This design was run with a modified .lib file in place of the original IHP SG13G2 PDK's. Gate delays, capacitances and power were changed (see the excerpt below), so these are not the results of the original IHP SG13G2. The PDK's .lef, .gds and wire RC files are unchanged.

===== src/rtl/mips_pkg.sv =====
// Shared encodings for the unified-memory port arbiter: FSM states, owner IDs,
// and the word-alignment mask.
package mips_pkg;

   typedef enum logic [1:0] {
      ST_IDLE   = 2'd0,
      ST_ACCESS = 2'd1,
      ST_RESP   = 2'd2
   } arb_state_e;

   typedef enum logic {
      OWN_IF = 1'b0,
      OWN_D  = 1'b1
   } owner_e;

   localparam logic [1:0] MISALIGN_MASK = 2'b11;

endpackage


===== src/rtl/mem_port_arbiter_timeout.sv =====
// Access watchdog: counts enabled cycles and flags expiry on the TIMEOUT-th one.
module mem_timeout_counter #(
   parameter int unsigned TIMEOUT = 16
) (
   input  logic clk,
   input  logic reset,
   input  logic clear,
   input  logic enable,
   output logic expired
);

   localparam int unsigned CNT_W = $clog2(TIMEOUT + 1);

   logic [CNT_W-1:0] cnt_q, cnt_d;

   // Expiry is seen during the last allowed cycle so the FSM leaves right after it.
   assign expired = enable && (cnt_q == CNT_W'(TIMEOUT - 1));

   always_comb begin
      cnt_d = cnt_q;
      if (clear) begin
         cnt_d = '0;
      end else if (enable && !expired) begin
         cnt_d = cnt_q + CNT_W'(1);
      end
   end

   always_ff @(posedge clk or negedge reset) begin
      if (!reset) begin
         cnt_q <= '0;
      end else begin
         cnt_q <= cnt_d;
      end
   end

endmodule


===== src/rtl/mem_port_arbiter.sv =====
// Arbitrates the fetch and data ports onto one single-port memory, with a
// data-burst limit so a pending fetch cannot starve.
module mem_port_arbiter #(
   parameter int unsigned ADDR_W         = 32,
   parameter int unsigned DATA_W         = 32,
   parameter int unsigned MAX_DATA_BURST = 4,
   parameter int unsigned TIMEOUT        = 16
) (
   input  logic              clk,
   input  logic              reset,
   input  logic              if_req,
   input  logic [ADDR_W-1:0] if_addr,
   output logic [DATA_W-1:0] if_rdata,
   output logic              if_ack,
   input  logic              d_req,
   input  logic              d_we,
   input  logic [ADDR_W-1:0] d_addr,
   input  logic [DATA_W-1:0] d_wdata,
   output logic [DATA_W-1:0] d_rdata,
   output logic              d_ack,
   output logic              err,
   output logic              mem_en,
   output logic              mem_we,
   output logic [ADDR_W-1:0] mem_addr,
   output logic [DATA_W-1:0] mem_wdata,
   input  logic [DATA_W-1:0] mem_rdata,
   input  logic              mem_ready,
   output logic              busy
);
   import mips_pkg::*;

   localparam int unsigned    BURST_W   = $clog2(MAX_DATA_BURST + 1);
   localparam [BURST_W-1:0]   BURST_MAX = BURST_W'(MAX_DATA_BURST);

   arb_state_e        state_q, state_d;
   owner_e            owner_q, owner_d;
   logic              we_q, we_d;
   logic [ADDR_W-1:0] addr_q, addr_d;
   logic [DATA_W-1:0] wdata_q, wdata_d;
   logic [BURST_W-1:0] burst_q, burst_d;
   logic              mem_en_q, mem_en_d;
   logic              if_ack_q, if_ack_d;
   logic              d_ack_q, d_ack_d;
   logic              err_q, err_d;
   logic [DATA_W-1:0] if_rdata_q, if_rdata_d;
   logic [DATA_W-1:0] d_rdata_q, d_rdata_d;
   logic              busy_q, busy_d;
   logic              grant_d, grant_if, to_resp;
   logic              tmo_clear, tmo_expired;

   mem_timeout_counter #(
      .TIMEOUT(TIMEOUT)
   ) u_timeout (
      .clk    (clk),
      .reset  (reset),
      .clear  (tmo_clear),
      .enable (state_q == ST_ACCESS),
      .expired(tmo_expired)
   );

   always_comb begin
      state_d    = state_q;
      owner_d    = owner_q;
      we_d       = we_q;
      addr_d     = addr_q;
      wdata_d    = wdata_q;
      burst_d    = burst_q;
      mem_en_d   = mem_en_q;
      err_d      = 1'b0;
      if_rdata_d = if_rdata_q;
      d_rdata_d  = d_rdata_q;
      grant_d    = 1'b0;
      grant_if   = 1'b0;
      to_resp    = 1'b0;
      tmo_clear  = 1'b0;

      unique case (state_q)
         ST_IDLE: begin
            tmo_clear = 1'b1;
            grant_d   = d_req && (!if_req || (burst_q < BURST_MAX));
            grant_if  = !grant_d && if_req;
            if (!if_req) begin
               burst_d = '0;
            end
            if (grant_d) begin
               owner_d = OWN_D;
               we_d    = d_we;
               addr_d  = d_addr;
               wdata_d = d_wdata;
               if (if_req && (burst_q < BURST_MAX)) begin
                  burst_d = burst_q + BURST_W'(1);
               end
            end else if (grant_if) begin
               owner_d = OWN_IF;
               we_d    = 1'b0;
               addr_d  = if_addr;
               wdata_d = '0;
               burst_d = '0;
            end
            if (grant_d || grant_if) begin
               if ((addr_d[1:0] & MISALIGN_MASK) != 2'b00) begin
                  state_d = ST_RESP;
                  err_d   = 1'b1;
                  to_resp = 1'b1;
               end else begin
                  state_d  = ST_ACCESS;
                  mem_en_d = 1'b1;
               end
            end
         end
         ST_ACCESS: begin
            if (mem_ready) begin
               if (!we_q) begin
                  if (owner_q == OWN_D) begin
                     d_rdata_d = mem_rdata;
                  end else begin
                     if_rdata_d = mem_rdata;
                  end
               end
               mem_en_d = 1'b0;
               state_d  = ST_RESP;
               to_resp  = 1'b1;
            end else if (tmo_expired) begin
               mem_en_d = 1'b0;
               err_d    = 1'b1;
               state_d  = ST_RESP;
               to_resp  = 1'b1;
            end
         end
         ST_RESP: begin
            state_d = ST_IDLE;
         end
         default: begin
            state_d  = ST_IDLE;
            mem_en_d = 1'b0;
         end
      endcase

      if_ack_d = to_resp && (owner_d == OWN_IF);
      d_ack_d  = to_resp && (owner_d == OWN_D);
      busy_d   = (state_d != ST_IDLE);
   end

   always_ff @(posedge clk or negedge reset) begin
      if (!reset) begin
         state_q    <= ST_IDLE;
         owner_q    <= OWN_IF;
         we_q       <= 1'b0;
         addr_q     <= '0;
         wdata_q    <= '0;
         burst_q    <= '0;
         mem_en_q   <= 1'b0;
         if_ack_q   <= 1'b0;
         d_ack_q    <= 1'b0;
         err_q      <= 1'b0;
         if_rdata_q <= '0;
         d_rdata_q  <= '0;
         busy_q     <= 1'b0;
      end else begin
         state_q    <= state_d;
         owner_q    <= owner_d;
         we_q       <= we_d;
         addr_q     <= addr_d;
         wdata_q    <= wdata_d;
         burst_q    <= burst_d;
         mem_en_q   <= mem_en_d;
         if_ack_q   <= if_ack_d;
         d_ack_q    <= d_ack_d;
         err_q      <= err_d;
         if_rdata_q <= if_rdata_d;
         d_rdata_q  <= d_rdata_d;
         busy_q     <= busy_d;
      end
   end

   assign if_rdata  = if_rdata_q;
   assign if_ack    = if_ack_q;
   assign d_rdata   = d_rdata_q;
   assign d_ack     = d_ack_q;
   assign err       = err_q;
   assign mem_en    = mem_en_q;
   assign mem_we    = we_q;
   assign mem_addr  = addr_q;
   assign mem_wdata = wdata_q;
   assign busy      = busy_q;

endmodule

===== config.mk =====
export PLATFORM = ihp-sg13g2
export DESIGN_NAME = mem_port_arbiter
export DESIGN_NICKNAME = d
export VERILOG_FILES = /design/src/rtl/mips_pkg.sv /design/src/rtl/mem_port_arbiter_timeout.sv /design/src/rtl/mem_port_arbiter.sv
export SDC_FILE = /design/constraint.sdc
export NUM_CORES = 1
export LEC_CHECK = 0
export ABC_CLOCK_PERIOD_IN_PS = 2600
export BUFFER_PORTS_ARGS = -buffer_cell sg13g2_buf_2
export CORE_MARGIN = 22
export CORE_UTILIZATION = 53
export CTS_CLUSTER_DIAMETER = 40
export CTS_CLUSTER_SIZE = 4
export DETAILED_ROUTE_END_ITERATION = 12
export GPL_TIMING_DRIVEN = 0
export LIB_FILES = /design/modified/sg13g2_stdcell_typ_1p20V_25C.lib
export MAX_ROUTING_LAYER = Metal4
export PLACE_DENSITY = 0.87
export SLEW_MARGIN = 15
export SYNTH_ARGS = -nofsm -noshare
export SYNTH_HDL_FRONTEND = slang
export SYNTH_SLANG_ARGS = --single-unit

===== constraint.sdc =====
create_clock -name clk -period 2.6 [get_ports clk]
set_input_delay 0.39 -clock clk [delete_from_list [all_inputs] [get_ports clk]]
set_output_delay 0.39 -clock clk [all_outputs]
set_load 0.005 [all_outputs]

===== ihp-sg13g2_excerpts/config.mk =====
# Some lines of ihp-sg13g2/config.mk
# The design's config.mk overrides what is set with ?=.
export DONT_USE_CELLS += \
sg13g2_lgcp_1 \
sg13g2_sighold \
sg13g2_slgcp_1 \
sg13g2_dfrbp_2
export MIN_ROUTING_LAYER    ?= Metal2
export MAX_ROUTING_LAYER    ?= Metal5

===== ihp-sg13g2_excerpts/tech.lef =====
# Some lines of ihp-sg13g2/lef/sg13g2_tech.lef
LAYER Metal1
  TYPE ROUTING ;
  DIRECTION HORIZONTAL ;
  PITCH 0.42 ;
  WIDTH 0.16 ;
END Metal1
LAYER Metal2
  TYPE ROUTING ;
  DIRECTION VERTICAL ;
  PITCH 0.48 ;
  WIDTH 0.20 ;
END Metal2
LAYER Metal3
  TYPE ROUTING ;
  DIRECTION HORIZONTAL ;
  PITCH 0.42 ;
  WIDTH 0.20 ;
END Metal3
LAYER Metal4
  TYPE ROUTING ;
  DIRECTION VERTICAL ;
  PITCH 0.48 ;
  WIDTH 0.20 ;
END Metal4
LAYER Metal5
  TYPE ROUTING ;
  DIRECTION HORIZONTAL ;
  PITCH 0.42 ;
  WIDTH 0.20 ;
END Metal5
# Some lines of ihp-sg13g2/lef/sg13g2_stdcell.lef
SITE CoreSite
  CLASS CORE ;
  SIZE 0.48 BY 3.78 ;
END CoreSite

===== ihp-sg13g2_excerpts/setRC.tcl =====
# Some lines of ihp-sg13g2/setRC.tcl
# Resistance in kohm and capacitance in pF, per um of wire. Final timing uses extracted values instead.
set_layer_rc -layer Metal2 -resistance 2.53519E-03 -capacitance 1.69121E-04
set_layer_rc -layer Metal3 -resistance 1.54329E-03 -capacitance 1.82832E-04
set_layer_rc -layer Metal4 -resistance 6.31424E-04 -capacitance 1.66454E-04
set_layer_rc -layer Metal5 -resistance 6.84051E-04 -capacitance 8.57431E-05
set_wire_rc -signal -resistance 2.07259E-03 -capacitance 1.73072E-04
set_wire_rc -clock -resistance 2.48603E-03 -capacitance 1.44812E-04

===== ihp-sg13g2_excerpts/modified/cells.lib =====
/* modified .lib (not the original values) */
/* Excerpt of the modified library that the flow read. It holds, for a selection of cell families,
   the type with the most instances after synthesis of the first run. Some cells of the worst setup
   path after layout of the first run are included. Delay tables are given for some arcs of that
   path, cut to the rows and columns near its slews and loads. The other tables are samples, cut to
   their first index points. Everything else is left out. */
/* /design/modified/sg13g2_stdcell_typ_1p20V_25C.lib (modified) */
library (sg13g2_stdcell_typ_1p20V_25C) {
  delay_model : table_lookup;
  capacitive_load_unit (1,pf);
  leakage_power_unit : "1pW";
  time_unit : "1ns";
  voltage_unit : "1V";
  nom_voltage : 1.2;
  power_lut_template (POWER_7x7ds1) {
    variable_1 : input_transition_time;
    variable_2 : total_output_net_capacitance;
  }
  lu_table_template (TIMING_DELAY_7x7ds1) {
    variable_1 : input_net_transition;
    variable_2 : total_output_net_capacitance;
  }
  power_lut_template (passive_POWER_7x1ds1) {
    variable_1 : input_transition_time;
  }
  cell (sg13g2_a22oi_1) {
    area : 10.8486;
    cell_leakage_power : 244.402;
    pin (Y) {
      direction : "output";
      function : "!((A1*A2)+(B1*B2))";
      timing () {
        related_pin : "A1";
        timing_sense : negative_unate;
        timing_type : combinational;
        cell_rise (TIMING_DELAY_7x7ds1) {
          index_1 ("0.0186, 0.0966");
          index_2 ("0.001, 0.0234");
          values ( \
            "0.0740832, 0.254204", \
            "0.112378, 0.299833" \
          );
        }
      }
    }
    pin (A1) {
      direction : "input";
      capacitance : 0.00294843;
    }
    pin (A2) {
      direction : "input";
      capacitance : 0.00294091;
    }
    pin (B1) {
      direction : "input";
      capacitance : 0.00288598;
    }
    pin (B2) {
      direction : "input";
      capacitance : 0.00286462;
    }
  }
  cell (sg13g2_and2_1) {
    area : 9.072;
    cell_leakage_power : 129.353;
    pin (X) {
      direction : "output";
      function : "(A*B)";
      timing () {
        related_pin : "A";
        timing_sense : positive_unate;
        timing_type : combinational;
        cell_rise (TIMING_DELAY_7x7ds1) {
          index_1 ("0.0186, 0.0966");
          index_2 ("0.001, 0.0234, 0.039");
          values ( \
            "0.100109, 0.203974, 0.269965", \
            "0.148716, 0.25405, 0.319927" \
          );
        }
      }
    }
    pin (A) {
      direction : "input";
      capacitance : 0.00274596;
    }
    pin (B) {
      direction : "input";
      capacitance : 0.00273901;
    }
  }
  cell (sg13g2_buf_2) {
    area : 9.072;
    cell_leakage_power : 174.283;
    pin (X) {
      direction : "output";
      function : "A";
      timing () {
        related_pin : "A";
        timing_sense : positive_unate;
        timing_type : combinational;
        cell_fall (TIMING_DELAY_7x7ds1) {
          index_1 ("0.0186, 0.0966, 0.174");
          index_2 ("0.001, 0.0468");
          values ( \
            "0.0830249, 0.166692", \
            "0.132367, 0.217803", \
            "0.164808, 0.252834" \
          );
        }
      }
    }
    pin (A) {
      direction : "input";
      capacitance : 0.00269784;
    }
  }
  cell (sg13g2_buf_4) {
    area : 14.5152;
    pin (X) {
      direction : "output";
      function : "A";
      timing () {
        related_pin : "A";
        timing_sense : positive_unate;
        timing_type : combinational;
        cell_fall (TIMING_DELAY_7x7ds1) {
          index_1 ("0.0186, 0.0966, 0.174");
          index_2 ("0.001, 0.0936, 0.156");
          values ( \
            "0.0849247, 0.172239, 0.2204", \
            "0.135789, 0.224475, 0.27285", \
            "0.169354, 0.260877, 0.309208" \
          );
        }
      }
    }
    pin (A) {
      direction : "input";
      capacitance : 0.00381321;
    }
  }
  cell (sg13g2_dfrbpq_1) {
    area : 48.9888;
    cell_leakage_power : 505.411;
    pin (Q) {
      direction : "output";
      function : "IQ";
      timing () {
        related_pin : "CLK";
        timing_sense : non_unate;
        timing_type : rising_edge;
        cell_fall (TIMING_DELAY_7x7ds1) {
          index_1 ("0.0186, 0.0966");
          index_2 ("0.001, 0.0234");
          values ( \
            "0.228342, 0.309495", \
            "0.284003, 0.365342" \
          );
        }
      }
    }
    pin (CLK) {
      direction : "input";
      capacitance : 0.00235423;
      internal_power () {
        rise_power (passive_POWER_7x1ds1) {
          index_1 ("0.0186, 0.0966, 0.174");
          values ( \
            "0.0101631, 0.00980766, 0.00983195" \
          );
        }
      }
    }
    pin (D) {
      direction : "input";
      capacitance : 0.00120668;
    }
    pin (RESET_B) {
      direction : "input";
      capacitance : 0.00432366;
    }
    ff (IQ,IQN) {
      clear : "RESET_B'";
      clocked_on : "CLK";
      next_state : "D";
    }
  }
  cell (sg13g2_inv_1) {
    area : 5.4432;
    cell_leakage_power : 78.124;
    pin (Y) {
      direction : "output";
      function : "!(A)";
      timing () {
        related_pin : "A";
        timing_sense : negative_unate;
        timing_type : combinational;
        cell_rise (TIMING_DELAY_7x7ds1) {
          index_1 ("0.0186, 0.0966");
          index_2 ("0.001, 0.0234");
          values ( \
            "0.0345487, 0.142627", \
            "0.0669201, 0.213997" \
          );
        }
      }
    }
    pin (A) {
      direction : "input";
      capacitance : 0.0025807;
    }
  }
  cell (sg13g2_mux2_1) {
    area : 18.144;
    cell_leakage_power : 492.678;
    pin (X) {
      direction : "output";
      function : "(!S*A0)+(S*A1)";
      timing () {
        related_pin : "A0";
        timing_sense : positive_unate;
        timing_type : combinational;
        cell_rise (TIMING_DELAY_7x7ds1) {
          index_1 ("0.0186, 0.0966");
          index_2 ("0.001, 0.0234, 0.039");
          values ( \
            "0.112756, 0.213546, 0.276899", \
            "0.163441, 0.264706, 0.328197" \
          );
        }
      }
      internal_power () {
        related_pin : "S";
        rise_power (POWER_7x7ds1) {
          index_1 ("0.0186, 0.0966");
          index_2 ("0.001, 0.0234");
          values ( \
            "0.00707988, 0.00737675", \
            "0.00700864, 0.00729045" \
          );
        }
      }
    }
    pin (A0) {
      direction : "input";
      capacitance : 0.00233566;
    }
    pin (A1) {
      direction : "input";
      capacitance : 0.00242307;
    }
    pin (S) {
      direction : "input";
      capacitance : 0.00424226;
    }
  }
  cell (sg13g2_nand2_1) {
    area : 7.2576;
    cell_leakage_power : 102.369;
    pin (Y) {
      direction : "output";
      function : "!(A*B)";
    }
    pin (A) {
      direction : "input";
      capacitance : 0.00227988;
    }
    pin (B) {
      direction : "input";
      capacitance : 0.00235271;
    }
  }
  cell (sg13g2_nand3_1) {
    area : 9.072;
    pin (Y) {
      direction : "output";
      function : "!(A*B*C)";
      timing () {
        related_pin : "B";
        timing_sense : negative_unate;
        timing_type : combinational;
        cell_fall (TIMING_DELAY_7x7ds1) {
          index_1 ("0.0966, 0.174, 0.3294");
          index_2 ("0.001, 0.0234");
          values ( \
            "0.140363, 0.394825", \
            "0.170693, 0.450661", \
            "0.211589, 0.546093" \
          );
        }
      }
    }
    pin (A) {
      direction : "input";
      capacitance : 0.00227502;
    }
    pin (B) {
      direction : "input";
      capacitance : 0.0023775;
    }
    pin (C) {
      direction : "input";
      capacitance : 0.00235354;
    }
  }
  cell (sg13g2_nor2_1) {
    area : 7.2576;
    pin (Y) {
      direction : "output";
      function : "!(A+B)";
      timing () {
        related_pin : "A";
        timing_sense : negative_unate;
        timing_type : combinational;
        cell_rise (TIMING_DELAY_7x7ds1) {
          index_1 ("0.0186, 0.0966");
          index_2 ("0.001, 0.0234, 0.039");
          values ( \
            "0.0453037, 0.18675, 0.283712", \
            "0.0708594, 0.220363, 0.317651" \
          );
        }
      }
    }
    pin (A) {
      direction : "input";
      capacitance : 0.00273661;
    }
    pin (B) {
      direction : "input";
      capacitance : 0.00262715;
    }
  }
  cell (sg13g2_nor4_1) {
    area : 10.8864;
    cell_leakage_power : 162.612;
    pin (Y) {
      direction : "output";
      function : "!(A+B+C+D)";
    }
    pin (A) {
      direction : "input";
      capacitance : 0.00268807;
    }
    pin (B) {
      direction : "input";
      capacitance : 0.0027027;
    }
    pin (C) {
      direction : "input";
      capacitance : 0.0026751;
    }
    pin (D) {
      direction : "input";
      capacitance : 0.00254933;
    }
  }
  cell (sg13g2_o21ai_1) {
    area : 9.072;
    cell_leakage_power : 239.35;
    pin (Y) {
      direction : "output";
      function : "!((A1+A2)*B1)";
      timing () {
        related_pin : "A2";
        timing_sense : negative_unate;
        timing_type : combinational;
        cell_rise (TIMING_DELAY_7x7ds1) {
          index_1 ("0.0966, 0.174");
          index_2 ("0.001, 0.0234");
          values ( \
            "0.155578, 0.446026", \
            "0.192119, 0.507627" \
          );
        }
      }
      internal_power () {
        related_pin : "B1";
        rise_power (POWER_7x7ds1) {
          index_1 ("0.0186, 0.0966, 0.174");
          index_2 ("0.001, 0.0234, 0.039");
          values ( \
            "0.00119104, 0.00155222, 0.00154686", \
            "0.00108318, 0.00138622, 0.00141363", \
            "0.00118746, 0.00128449, 0.00138039" \
          );
        }
      }
    }
    pin (A1) {
      direction : "input";
      capacitance : 0.00367499;
    }
    pin (A2) {
      direction : "input";
      capacitance : 0.00364125;
    }
    pin (B1) {
      direction : "input";
      capacitance : 0.0034985;
    }
  }
  cell (sg13g2_or4_2) {
    area : 16.3296;
    cell_leakage_power : 185.393;
    pin (X) {
      direction : "output";
      function : "(A+B+C+D)";
      timing () {
        related_pin : "A";
        timing_sense : positive_unate;
        timing_type : combinational;
        cell_rise (TIMING_DELAY_7x7ds1) {
          index_1 ("0.0186, 0.0966, 0.174");
          index_2 ("0.001, 0.0468, 0.078");
          values ( \
            "0.14455, 0.285207, 0.367709", \
            "0.228964, 0.370086, 0.452519", \
            "0.290415, 0.434887, 0.516786" \
          );
        }
      }
    }
    pin (A) {
      direction : "input";
      capacitance : 0.00233681;
    }
    pin (B) {
      direction : "input";
      capacitance : 0.00227057;
    }
    pin (C) {
      direction : "input";
      capacitance : 0.00224179;
    }
    pin (D) {
      direction : "input";
      capacitance : 0.00216403;
    }
  }
}

# results with the modified .lib
* Cells and area after synthesis of the first run, for the excerpt's cell types
Instances and area:
- dfrbpq_1 | number 145, total area 7103.4 sq um
- o21ai_1 | number 78, total area 707.6 sq um
- nand2_1 | number 72, total area 522.5 sq um
- mux2_1 | number 66, total area 1197.5 sq um
- inv_1 | number 42, total area 228.6 sq um
- a22oi_1 | number 33, total area 358.0 sq um
- buf_2 | number 17, total area 154.2 sq um
- nand3_1 | number 13, total area 117.9 sq um
- buf_4 | number 6, total area 87.1 sq um
- nor4_1 | number 3, total area 32.7 sq um
- nor2_1 | number 3, total area 21.8 sq um
- and2_1 | number 2, total area 18.1 sq um
- or4_2 | number 1, total area 16.3 sq um
- types not in the excerpt (10) | number 39, total area 413.7 sq um
- all cells | number 520, total area 10979.5 sq um

* Slew, load and delay along the final worst setup path of the first run
Loads are pin plus wire capacitance. Wire resistance can move a delay away from a plain table lookup.
Launch: path kind register to register, launch clock arrival 0.5261 ns
Arcs:
- dfrbpq_1 | timing arc CLK to Q, edge in and out rise to fall, input wire delay 0.0000 ns, slew at the input 0.0330 ns, fanout 1, load capacitance 0.0047 pF, cell delay 0.2519 ns, output arrival 0.7780 ns
- buf_4 | timing arc A to X, edge in and out fall to fall, input wire delay 0.0000 ns, slew at the input 0.0359 ns, fanout 3, load capacitance 0.0156 pF, cell delay 0.1100 ns, output arrival 0.8880 ns
- buf_2 | timing arc A to X, edge in and out fall to fall, input wire delay 0.0002 ns, slew at the input 0.0366 ns, fanout 8, load capacitance 0.0308 pF, cell delay 0.1490 ns, output arrival 1.0372 ns
- nor2_1 | timing arc A to Y, edge in and out fall to rise, input wire delay 0.0002 ns, slew at the input 0.0804 ns, fanout 1, load capacitance 0.0057 pF, cell delay 0.0968 ns, output arrival 1.1341 ns
- buf_4 | timing arc A to X, edge in and out rise to rise, input wire delay 0.0001 ns, slew at the input 0.0748 ns, fanout 3, load capacitance 0.0136 pF, cell delay 0.1513 ns, output arrival 1.2855 ns
- buf_2 | timing arc A to X, edge in and out rise to rise, input wire delay 0.0001 ns, slew at the input 0.0445 ns, fanout 8, load capacitance 0.0365 pF, cell delay 0.1671 ns, output arrival 1.4527 ns
- nand3_1 | timing arc B to Y, edge in and out rise to fall, input wire delay 0.0005 ns, slew at the input 0.1136 ns, fanout 1, load capacitance 0.0058 pF, cell delay 0.2021 ns, output arrival 1.6553 ns
- buf_2 | timing arc A to X, edge in and out fall to fall, input wire delay 0.0001 ns, slew at the input 0.1651 ns, fanout 2, load capacitance 0.0086 pF, cell delay 0.1755 ns, output arrival 1.8309 ns
- buf_2 | timing arc A to X, edge in and out fall to fall, input wire delay 0.0001 ns, slew at the input 0.0428 ns, fanout 8, load capacitance 0.0417 pF, cell delay 0.1724 ns, output arrival 2.0034 ns
- buf_2 | timing arc A to X, edge in and out fall to fall, input wire delay 0.0011 ns, slew at the input 0.1037 ns, fanout 3, load capacitance 0.0188 pF, cell delay 0.1685 ns, output arrival 2.1730 ns
- buf_1 | timing arc A to X, edge in and out fall to fall, input wire delay 0.0001 ns, slew at the input 0.0579 ns, fanout 8, load capacitance 0.0392 pF, cell delay 0.2181 ns, output arrival 2.3912 ns
- o21ai_1 | timing arc A2 to Y, edge in and out fall to rise, input wire delay 0.0002 ns, slew at the input 0.1718 ns, fanout 1, load capacitance 0.0051 pF, cell delay 0.2487 ns, output arrival 2.6400 ns
End of the path: arrival time 2.6401 ns, required time 2.8756 ns, slack 0.2356 ns

# results with the modified .lib
==> results of run 1 <==
## cell usage after synthesis (all sizes together)
cell type | count | area share (%)
dfrbpq | 145 | 65
o21ai | 78 | 6.4
nand2 | 72 | 4.8
mux2 | 66 | 11
inv | 43 | 2.1
buf | 38 | 3.6
a22oi | 33 | 3.3
nand3 | 13 | 1.1
nand2b | 6 | 0.50
a21o | 4 | 0.46
nand3b | 4 | 0.46
nand4 | 4 | 0.40
a21oi | 3 | 0.25
nor2 | 3 | 0.20
nor4 | 3 | 0.30
and2 | 2 | 0.17
nor2b | 1 | 0.12
or2 | 1 | 0.083
or4 | 1 | 0.15
## sequential cells by signal (all words and copies together), names as in the netlist
| signal | cells |
|---|---|
| mem_we | 1 |
| state_q | 2 |
| if_ack | 1 |
| mem_wdata | 32 |
| mem_en | 1 |
| owner_q | 1 |
| mem_addr | 32 |
| d_ack | 1 |
| u_timeout.cnt_q | 5 |
| burst_q | 3 |
| busy | 1 |
| err | 1 |
| d_rdata | 32 |
| if_rdata | 32 |
## layout make-up
cell class	count	share of cell area, %
sequential	145	46.1
multi-input combinational	294	21.0
timing repair buffer	322	18.4
clock buffer	49	9.76
buffer	38	2.59
inverter	43	1.53
clock inverter	15	0.530
## where the power goes
| part | switching [W] | total (W) | internal [W] |
|---|---|---|---|
| Combinational | 0.00104 | 0.00182 | 0.000779 |
| Clock | 0.000771 | 0.00209 | 0.00132 |
| Sequential | 0.000344 | 0.00440 | 0.00406 |
## per-layer routing
metal | up-vias | share of wire [%] | wire length (um)
Metal1 | 2660 | - | -
Metal2 | 2556 | 49 | 15100
Metal3 | 184 | 48 | 14800
Metal4 | 0 | 3.6 | 1120
Metal5 | - | 0 | 0
## layout by cell type, fill, tap and decap left out
| master | netlist | final |
|---|---|---|
| nor2b_2 | 1 | 1 |
| or2_1 | 1 | 1 |
| buf_16 | 0 | 16 |
| dfrbpq_1 | 145 | 145 |
| nand3_1 | 13 | 13 |
| buf_8 | 3 | 36 |
| buf_2 | 17 | 293 |
| nor2_1 | 3 | 3 |
| nand2_1 | 72 | 72 |
| nand4_1 | 4 | 4 |
| a21oi_1 | 3 | 3 |
| a22oi_1 | 33 | 33 |
| nand2b_1 | 6 | 6 |
| or4_2 | 1 | 1 |
| nor4_1 | 3 | 3 |
| mux2_1 | 66 | 66 |
| o21ai_1 | 78 | 78 |
| buf_4 | 6 | 6 |
| inv_2 | 1 | 1 |
| inv_1 | 42 | 57 |
| and2_1 | 2 | 2 |
| buf_1 | 12 | 58 |
| a21o_1 | 4 | 4 |
| nand3b_1 | 4 | 4 |
## worst max-delay path by stage
stage                    start            end  slack (ps)  cells after the start
finish              state_q[0]   mem_wdata[4]         240                     11
global route        state_q[0]   mem_addr[10]          60                     13
CTS                 state_q[0]  mem_wdata[24]          10                     11
detailed placement  state_q[0]   mem_addr[18]         -80                     12
global placement         reset   if_rdata[26]        -280                      1
floorplan                d_req   mem_addr[29]        1000                      7
## stage by stage
| step | cell area, um2 | instances | utilization (%) |
|---|---|---|---|
| after floorplan | 11000 | 520 | - |
| after global placement | 13400 | 785 | 66.7 |
| after detailed placement | 13800 | 839 | 68.6 |
| after CTS | 15400 | 903 | 76.6 |
| after global routing | 15400 | 906 | 76.7 |
| final | 15400 | 906 | 76.7 |
## cell families after synthesis
family	after synthesis
muxes	66
buffers and inverters	81
DFF	145
AOI/OAI and AO/OA	118
and+or+nand+nor	110
## critical path, stage by stage, from the launching register on
cell,delay (ps)
dfrbpq_1,250
buf_4,110
buf_2,150
nor2_1,100
buf_4,150
buf_2,170
nand3_1,200
buf_2,180
buf_2,170
buf_2,170
buf_1,220
o21ai_1,250
## timing repair
item                       in CTS  in global routing
setup endpoints to repair      22                 45
pin swaps                       0                  2
gates resized for setup         4                  7
gates cloned                    0                  0
==> metrics.md, run 1 <==
| Metric | Value |
|---|---|
| Number of H-tree levels | `5` |
| Min Tclk post-route | `2360 ps` |
| Post-CTS Setup Bufs | `0` |
| Syn Area/Cell | `21.1 um2` |
| Metal4 global-route usage | `0.126%` |
| CP Data Arrival Time | `2640 ps` |
| Reg2reg setup slack | `240 ps` |
| Vias | `5400` |
| Cells after Synth | `520` |
| Pin count of the biggest net entering global routing | `17` |
| Hold_sp | `mem_rdata[7]` |
| DIE AREA | `35300 um2` |
| CTS Buffer Depth | `3` |
| Vias in the first global route | `5660` |
| CP max FO | `8` |
| Leak pwr | `625 nW` |
| Simple-Gate Fraction of Synth Area | `8.20%` |
| Global routing Metal3 resource utilization | `19.1%` |
| Area of the multi-input gates | `3240 um2` |
| FF-to-FF Start | `state_q[0]` |
| Post-synth net total | `654` |
| First-pass GRT wire length | `45.2 mm` |
| Clock transition at path regs | `40 ps` |
| Seq/Total Area, Yosys | `64.7%` |
| Initial core utilization | `54.7%` |
| Tcrit/Tclk final | `90.9%` |
| Pre-CTS setup slack | `-77.1 ps` |
| GR peak layer | `Metal2` |
| Hpwl dp | `24.2 mm` |
| Synth unique cells | `23` |
| Worst vdd ir | `8390 uV` |
| Worst-skew pair later-pin latency | `540 ps` |
| Row count | `37` |
| Grt ovf | `0` |
| Crit path kind | `flip-flop to flip-flop` |
| F_max | `0.423 GHz` |
| Slew HR | `82.4%` |
| 1st-iter DRT viols | `377` |
| Fraction of synthesized cell area in xor and xnor cells | `0%` |
| Routed Antenna Nets | `0` |
| Clock root buffer | `buf_8` |
| # hold bufs at CTS | `0` |
| Max-fanout violation count | `1` |
| Yosys warnings | `1` |
| Max Cap Viol | `0` |
| Main combinational cell family by area after synthesis | `multiplexers` |
| IO buf count | `265` |
| DRC viols | `0` |
| FF+latch count, synth | `145` |
| Critical path required time | `2880 ps` |
| Fraction of layout cells with a size suffix above 1 | `39.1%` |
| Final Hold Fails | `0` |
| Num CTS Buffers | `49` |
| Fillers | `766` |
| Tap Count | `0` |
| Core Box Area | `20100 um2` |
| # nets final | `1027` |
| Fin Setup TNS | `0 ps` |
| Initial antenna violation count | `0` |
| Mux cell area share after synthesis | `10.9%` |
| Via/cell ratio | `5.96` |
| HP Class | `input port to flip-flop` |
| RSZ-0062 raised after global routing | `no` |
| Antenna cell count | `0` |
| Drt first pass iters | `4` |
| Number of I/O pins | `268` |
| Hold-critical path depth | `2` |
| Worst hold margin | `140 ps` |
| PnR worst setup slack | `236 ps` |
| Die Width | `188 um` |
| Register area | `7100 um2` |
| Clock skew | `17.7 ps` |
| Power Total | `0.00831 W` |
| Routed wire length per instance | `34.2 um` |
| Compound-Gate Fraction of Synth Area | `10.4%` |
| Crit end category | `flip-flop` |
| Setup violators final | `0` |
| Gpl congestion | `0.832` |
| Metal2 usage | `27.8%` |
| Outcome | `finished, violations left` |
| Actual slew at the worst max-slew pin | `442 ps` |
| Post-Syn Area | `11000 um2` |
| Die height | `188 um` |
| Pwr Density | `540 nW/um2` |
| Clk sinks | `145` |
| Reg2Reg Depth | `11` |
| Hold EP | `d_rdata[7]` |
| RR Endpoint | `mem_wdata[4]` |
| Final wirelength | `31.0 mm` |
| Failing checks | `fanout limit` |
| Fin. max-slew vios | `0` |
| Area Overhead vs Synth | `40.3%` |
| Startpoint Class | `flip-flop` |
| Overall Global Routing Usage | `16.0%` |
| CTS tree | `done` |
Power figures use the tool's default switching activity.
==> inputs of run 2 (changes only) <==
CORE_UTILIZATION = 54   (was 53)
PLACE_DENSITY = 0.88   (was 0.87)
SYNTH_HIERARCHICAL = 1   (was default)
# results with the modified .lib
==> run 2 against run 1 <==
Core utilization fell by 0.88 points. Global-route usage down 1.5 points. Area after synthesis rose by 5.6%. Critical path depth fell by 1. The flow still finishes with violations (fanout limit). Non-clock buffer count down 12. Sequential share of layout area decreased by 1.6 points. Sequential cell count unchanged. Highest routed layer unchanged. Maximum frequency about the same. Count of clock-buffer cells in the layout did not move. Die area rose by 2.7%. Power is 2.0% lower.
==> metrics.md, run 2 <==
| Metric | Value |
|---|---|
| CP Data Arrival Time | `2650 ps` |
| Final wirelength | `29.3 mm` |
| Critical path required time | `2890 ps` |
| # nets final | `1013` |
| Die Width | `191 um` |
| Initial antenna violation count | `0` |
| CTS tree | `done` |
| Combinational share of power | `21.0%` |
| Antenna cell count | `0` |
| Via/cell ratio | `5.68` |
| Main combinational cell family by area after synthesis | `multiplexers` |
| Startpoint Class | `flip-flop` |
| Worst-skew pair later-pin latency | `530 ps` |
| Setup violators final | `0` |
| Tcrit/Tclk final | `91.0%` |
| Ranking of synthesized cells by area | `dfrbpq_1, mux2_1, o21ai_1` |
| Most common cell after layout, fill and taps aside | `buf_2` |
| Actual slew at the worst max-slew pin | `366 ps` |
| Number of H-tree levels | `5` |
| Hold EP | `d_rdata[27]` |
| Hpwl dp | `22.9 mm` |
| FF+latch count, synth | `145` |
| Worst vdd ir | `4280 uV` |
| Synth unique cells | `31` |
| RR Endpoint | `mem_wdata[31]` |
| Slew HR | `85.4%` |
| CP startpoint | `state_q[0]` |
| Placed inst area | `14400 um2` |
| Sequential power share | `53.2%` |
| Failing checks | `fanout limit` |
| Area of the multi-input gates | `3750 um2` |
| CP max FO | `8` |
| Clk sinks | `145` |
| Post-Layout Cell Count | `892` |
| Overall Global Routing Usage | `14.5%` |
| Hold-critical path depth | `2` |
| Clock transition at path regs | `40 ps` |
| Num CTS Buffers | `49` |
| Tap Count | `0` |
| Min Tclk post-route | `2370 ps` |
| Syn Area/Cell | `22.6 um2` |
| Crit path kind | `flip-flop to flip-flop` |
| First-pass GRT wire length | `42.4 mm` |
| Area share of the largest cell type after synthesis | `61.3%` |
| FF-to-FF Start | `state_q[0]` |
| Final Hold Fails | `0` |
| F_max | `0.423 GHz` |
| Clock share of power | `25.8%` |
| Fin. max-slew vios | `0` |
| Clock skew | `12.6 ps` |
| Most used DFF post-synth | `dfrbpq_1` |
| Most frequent cells in the layout | `buf_2, dfrbpq_1, mux2_1, inv_1, buf_1` |
| Die height | `191 um` |
| Fraction of layout cells with a size suffix above 1 | `38.9%` |
| Core Box Area | `21000 um2` |
| Register area | `7100 um2` |
| Max-fanout violation count | `1` |
| IO buf count | `265` |
| Sw frac | `24.2%` |
| Clock root buffer | `buf_8` |
| Cell with the most instances after synthesis | `dfrbpq_1` |
| Pwr Density | `511 nW/um2` |
| Hold_sp | `mem_rdata[27]` |
| Pin count of the biggest net entering global routing | `17` |
| Commonest cells post-synth | `dfrbpq_1, mux2_1, o21ai_1` |
| Cells after Synth | `512` |
| Vias in the first global route | `5437` |
| Yosys top cell by area | `dfrbpq_1` |
| P_int | `0.00618 W` |
| Initial core utilization | `55.1%` |
| Worst hold margin | `150 ps` |
| Mux cell area share after synthesis | `19.4%` |
| Reg2Reg Depth | `10` |
| Row count | `38` |
| Psw | `0.00197 W` |
| 1st-iter DRT viols | `262` |
| Routed Antenna Nets | `0` |
| Post-synth net total | `646` |
| Simple-Gate Fraction of Synth Area | `7.87%` |
| DRC viols | `0` |
| CTS Buffer Depth | `3` |
| Placed cells | `827` |
| Compound-Gate Fraction of Synth Area | `5.01%` |
| Area Overhead vs Synth | `37.6%` |
| Fillers | `804` |
| DIE AREA | `36300 um2` |
| Post-CTS Setup Bufs | `0` |
| Fraction of synthesized cell area in xor and xnor cells | `0%` |
| Leak pwr | `678 nW` |
| Crit end category | `flip-flop` |
| Gpl congestion | `0.791` |
| Post-Syn Area | `11600 um2` |
| Seq/Total Area, Yosys | `61.3%` |
| Routed wire length per instance | `32.9 um` |
| Reg2reg setup slack | `230 ps` |
| Final instance area | `16000 um2` |
| Drt first pass iters | `6` |
| HP Class | `input port to flip-flop` |
| RSZ-0062 raised after global routing | `no` |
| Vias | `5071` |
| Grt ovf | `0` |
| Max Cap Viol | `0` |
| Number of I/O pins | `268` |
| Outcome | `finished, violations left` |
| Yosys warnings | `4` |
[run 2: cell types whose count changed after synthesis, moves of 4 or more]
cell and delta:
mux2_1 +56, o21ai_1 -28, buf_1 -4, and2_1 +31, nand2_1 -36, nand2b_1 -5
nand3_1 -7, nor2b_1 +6, buf_2 -8, a22oi_1 -30
[run 2: kinds of logic (layout without fill, tap and decap cells)]
kind of cell           after synthesis  after routing
muxes                              124            124
DFF                                145            145
buffers and inverters               78            458
AOI/OAI and AO/OA                   61             61
and+or+nand+nor                    104            104
[run 2: layer usage]
metal	vias to the layer above	wire, um	track usage [%]
Metal2	2385	15100	25.3
Metal4	0	733	0.457
Metal5	-	0	-
Metal3	93	13500	17.1
Metal1	2593	-	-
[run 2: final cells by class]
| type | count | share of cell area [%] |
|---|---|---|
| plain buffers | 32 | 3.05 |
| clock buffers | 49 | 9.43 |
| clock inverters | 15 | 0.512 |
| inverters | 46 | 1.59 |
| multi-input cells | 289 | 23.5 |
| flip-flops and latches | 145 | 44.5 |
| repair buffers | 316 | 17.4 |
[run 2: stage by stage]
step | total power [W] | util [%] | setup TNS [ps] | setup WS [ps]
6_report | 0.00814 | 75.9 | 0 | 234
5_1_grt | 0.00850 | 75.9 | 0 | 68.8
4_1_cts | 0.00820 | 75.8 | 0 | 69.2
3_5_place_dp | 0.00606 | 68.3 | -161 | -65.0
3_3_place_gp | 0.00592 | 66.5 | -31680 | -253
2_1_floorplan | 0.00502 | - | 0 | 767
[run 2: worst max-delay path by stage]
stage | end | cells past startpoint | slack [ps]
3_3_place_gp | d_rdata[3] | 1 | -250
5_1_grt | mem_wdata[31] | 10 | 70
6_report | mem_wdata[31] | 10 | 230
2_1_floorplan | if_ack | 9 | 770
4_1_cts | mem_wdata[31] | 10 | 70
3_5_place_dp | mem_wdata[31] | 9 | -70
[run 2: critical path: stages (launching register included)]
cell	delay, ps
dfrbpq_1	320
or2_1	210
buf_2	150
inv_2	90
o21ai_1	160
buf_4	260
buf_2	220
buf_8	170
buf_1	230
nand2_1	200
o21ai_1	130
[run 2: timing repair]
action / 4_1_cts / 5_1_grt
endpoints found under the setup margin: 0 / 10
gates resized for setup: 0 / 1
hold buffers: 0 / 0
[run 2: power groups by stage]
stage | Clock (W) | Combinational, W | Sequential (W)
global route | 0.00221 | 0.00189 | 0.00440
finish | 0.00210 | 0.00171 | 0.00434
floorplan | 0 | 0.000731 | 0.00429
detailed placement | 0 | 0.00171 | 0.00435
CTS | 0.00211 | 0.00174 | 0.00434
global placement | 0 | 0.00161 | 0.00431
==> inputs of run 3 (changes only) <==
ABC_CLOCK_PERIOD_IN_PS = 3000   (was 2600)
clock period = 3 ns   (was 2.6 ns; I/O delays follow)
# results with the modified .lib
==> run 3 against run 2 <==
The flow still finishes with violations (fanout limit). Via count rose by 0.24%. Power fell by 13%. Wire length barely moved. Hold slack improved by 61 ps. Global-route usage did not move. Die area did not move. Critical path depth did not move. Core utilization barely moved. Critical endpoint unchanged.
==> metrics.md, run 3 (synthesis results as in run 2) <==
| Metric | Value |
|---|---|
| CTS tree | `done` |
| Final wirelength | `29.3 mm` |
| Leak pwr | `678 nW` |
| Combinational share of power | `21.0%` |
| Gpl congestion | `0.791` |
| FF-to-FF Start | `state_q[0]` |
| # nets final | `1013` |
| IO buf count | `265` |
| HP Class | `input port to flip-flop` |
| P_int | `0.00535 W` |
| Outcome | `finished, violations left` |
| Fillers | `805` |
| Hold EP | `d_rdata[6]` |
| Routed Antenna Nets | `0` |
| Drt first pass iters | `6` |
| Pwr Density | `443 nW/um2` |
| Hold-critical path depth | `2` |
| CP Data Arrival Time | `2800 ps` |
| Clock share of power | `25.8%` |
| Number of I/O pins | `268` |
| Failing checks | `fanout limit` |
| Final design utilization | `75.8%` |
| Post-CTS Setup Bufs | `0` |
| Most common cell after layout, fill and taps aside | `buf_2` |
| Vias in the first global route | `5437` |
| Overall Global Routing Usage | `14.5%` |
| Fin Setup TNS | `0 ps` |
| Clock root buffer | `buf_8` |
| Reg2reg setup slack | `490 ps` |
| Tcrit/Tclk final | `83.7%` |
| Min Tclk post-route | `2510 ps` |
| Max-fanout violation count | `1` |
| Num CTS Buffers | `49` |
| Actual slew at the worst max-slew pin | `378 ps` |
| Reg2Reg Depth | `10` |
| Vias | `5083` |
| DIE AREA | `36300 um2` |
| DRC viols | `0` |
| CTS Buffer Depth | `3` |
| CP max FO | `8` |
| Grt ovf | `0` |
| Final Hold Fails | `0` |
| Tap Count | `0` |
| Sw frac | `24.2%` |
| Crit path kind | `flip-flop to flip-flop` |
| Hpwl dp | `22.9 mm` |
| Max Cap Viol | `0` |
| Sequential power share | `53.2%` |
| Fin. max-slew vios | `0` |
| Crit end category | `flip-flop` |
| Clock transition at path regs | `30 ps` |
| Die height | `191 um` |
| Clk sinks | `145` |
| Pin count of the biggest net entering global routing | `17` |
| Most frequent cells in the layout | `buf_2, dfrbpq_1, mux2_1, inv_1, buf_1` |
| Row count | `38` |
| Core Box Area | `21000 um2` |
| Psw | `0.00171 W` |
| First-pass GRT wire length | `42.4 mm` |
| Via/cell ratio | `5.70` |
| Post_cts resized | `0` |
| Worst vdd ir | `3720 uV` |
| F_max | `0.398 GHz` |
| Number of H-tree levels | `5` |
| # hold bufs at CTS | `0` |
| RR Endpoint | `mem_wdata[31]` |
| Die Width | `191 um` |
| Worst-skew pair later-pin latency | `530 ps` |
| Slew HR | `84.9%` |
| Clock skew | `10.8 ps` |
| Hold_sp | `mem_rdata[6]` |
| Register area | `7100 um2` |
| RSZ-0062 raised after global routing | `no` |
| Antenna cell count | `0` |
| Critical path required time | `3290 ps` |
| Initial core utilization | `55.1%` |
| Setup violators final | `0` |
| 1st-iter DRT viols | `257` |
| Startpoint Class | `flip-flop` |
| Routed wire length per instance | `32.8 um` |
| Area Overhead vs Synth | `37.6%` |
| CP startpoint | `state_q[0]` |
| Fraction of layout cells with a size suffix above 1 | `38.8%` |
| Initial antenna violation count | `0` |
| Area of the multi-input gates | `3750 um2` |
run 3: worst max-delay path, cell delays in order, from the launching register on:
cell and delay [ps]:
dfrbpq_1 320, or2_1 210, buf_2 150, inv_2 90, o21ai_1 160, buf_4 260
buf_1 310, buf_8 220, buf_1 240, nand2_1 200, o21ai_1 130
run 3: through the flow:
stage / cell area, um2 / std cells / setup slack (ps) / hold WS (ps) / total power, W
4_1_cts: 15900 / 891 / 469 / 181 / 0.00710
3_5_place_dp: 14400 / 827 / 275 / 449 / 0.00525
3_3_place_gp: 14000 / 777 / 86.5 / 427 / 0.00513
6_report: 16000 / 892 / 490 / 211 / 0.00706
5_1_grt: 16000 / 892 / 313 / 178 / 0.00737
2_1_floorplan: 11600 / 512 / 1170 / 409 / 0.00435
run 3: per-layer routing:
metal	wire length, um	share of wire [%]	GRT usage, %
Metal2	15100	52	25.3
Metal3	13500	46	17.1
Metal4	695	2.4	0.457
Metal5	0	0	-
run 3: worst max-delay path by stage:
stage,to,depth (start not counted)
final,mem_wdata[31],10
after global routing,mem_wdata[31],10
after CTS,mem_wdata[31],10
after detailed placement,mem_wdata[31],9
after global placement,d_rdata[3],1
after floorplan,if_ack,9
run 3: final cells by class:
class	instances	area share, %
Buffer	32	3.05
Clock inverter	15	0.512
Timing Repair Buffer	316	17.4
Inverter	46	1.59
Multi-Input combinational cell	289	23.5
Sequential cell	145	44.5
Clock buffer	49	9.43
run 3: power by group through the flow:
stage / Clock (W) / Combinational [W] / Sequential (W)
6_report: 0.00182 / 0.00148 / 0.00376
5_1_grt: 0.00192 / 0.00163 / 0.00382
4_1_cts: 0.00183 / 0.00151 / 0.00376
3_5_place_dp: 0 / 0.00148 / 0.00377
3_3_place_gp: 0 / 0.00140 / 0.00374
2_1_floorplan: 0 / 0.000634 / 0.00372
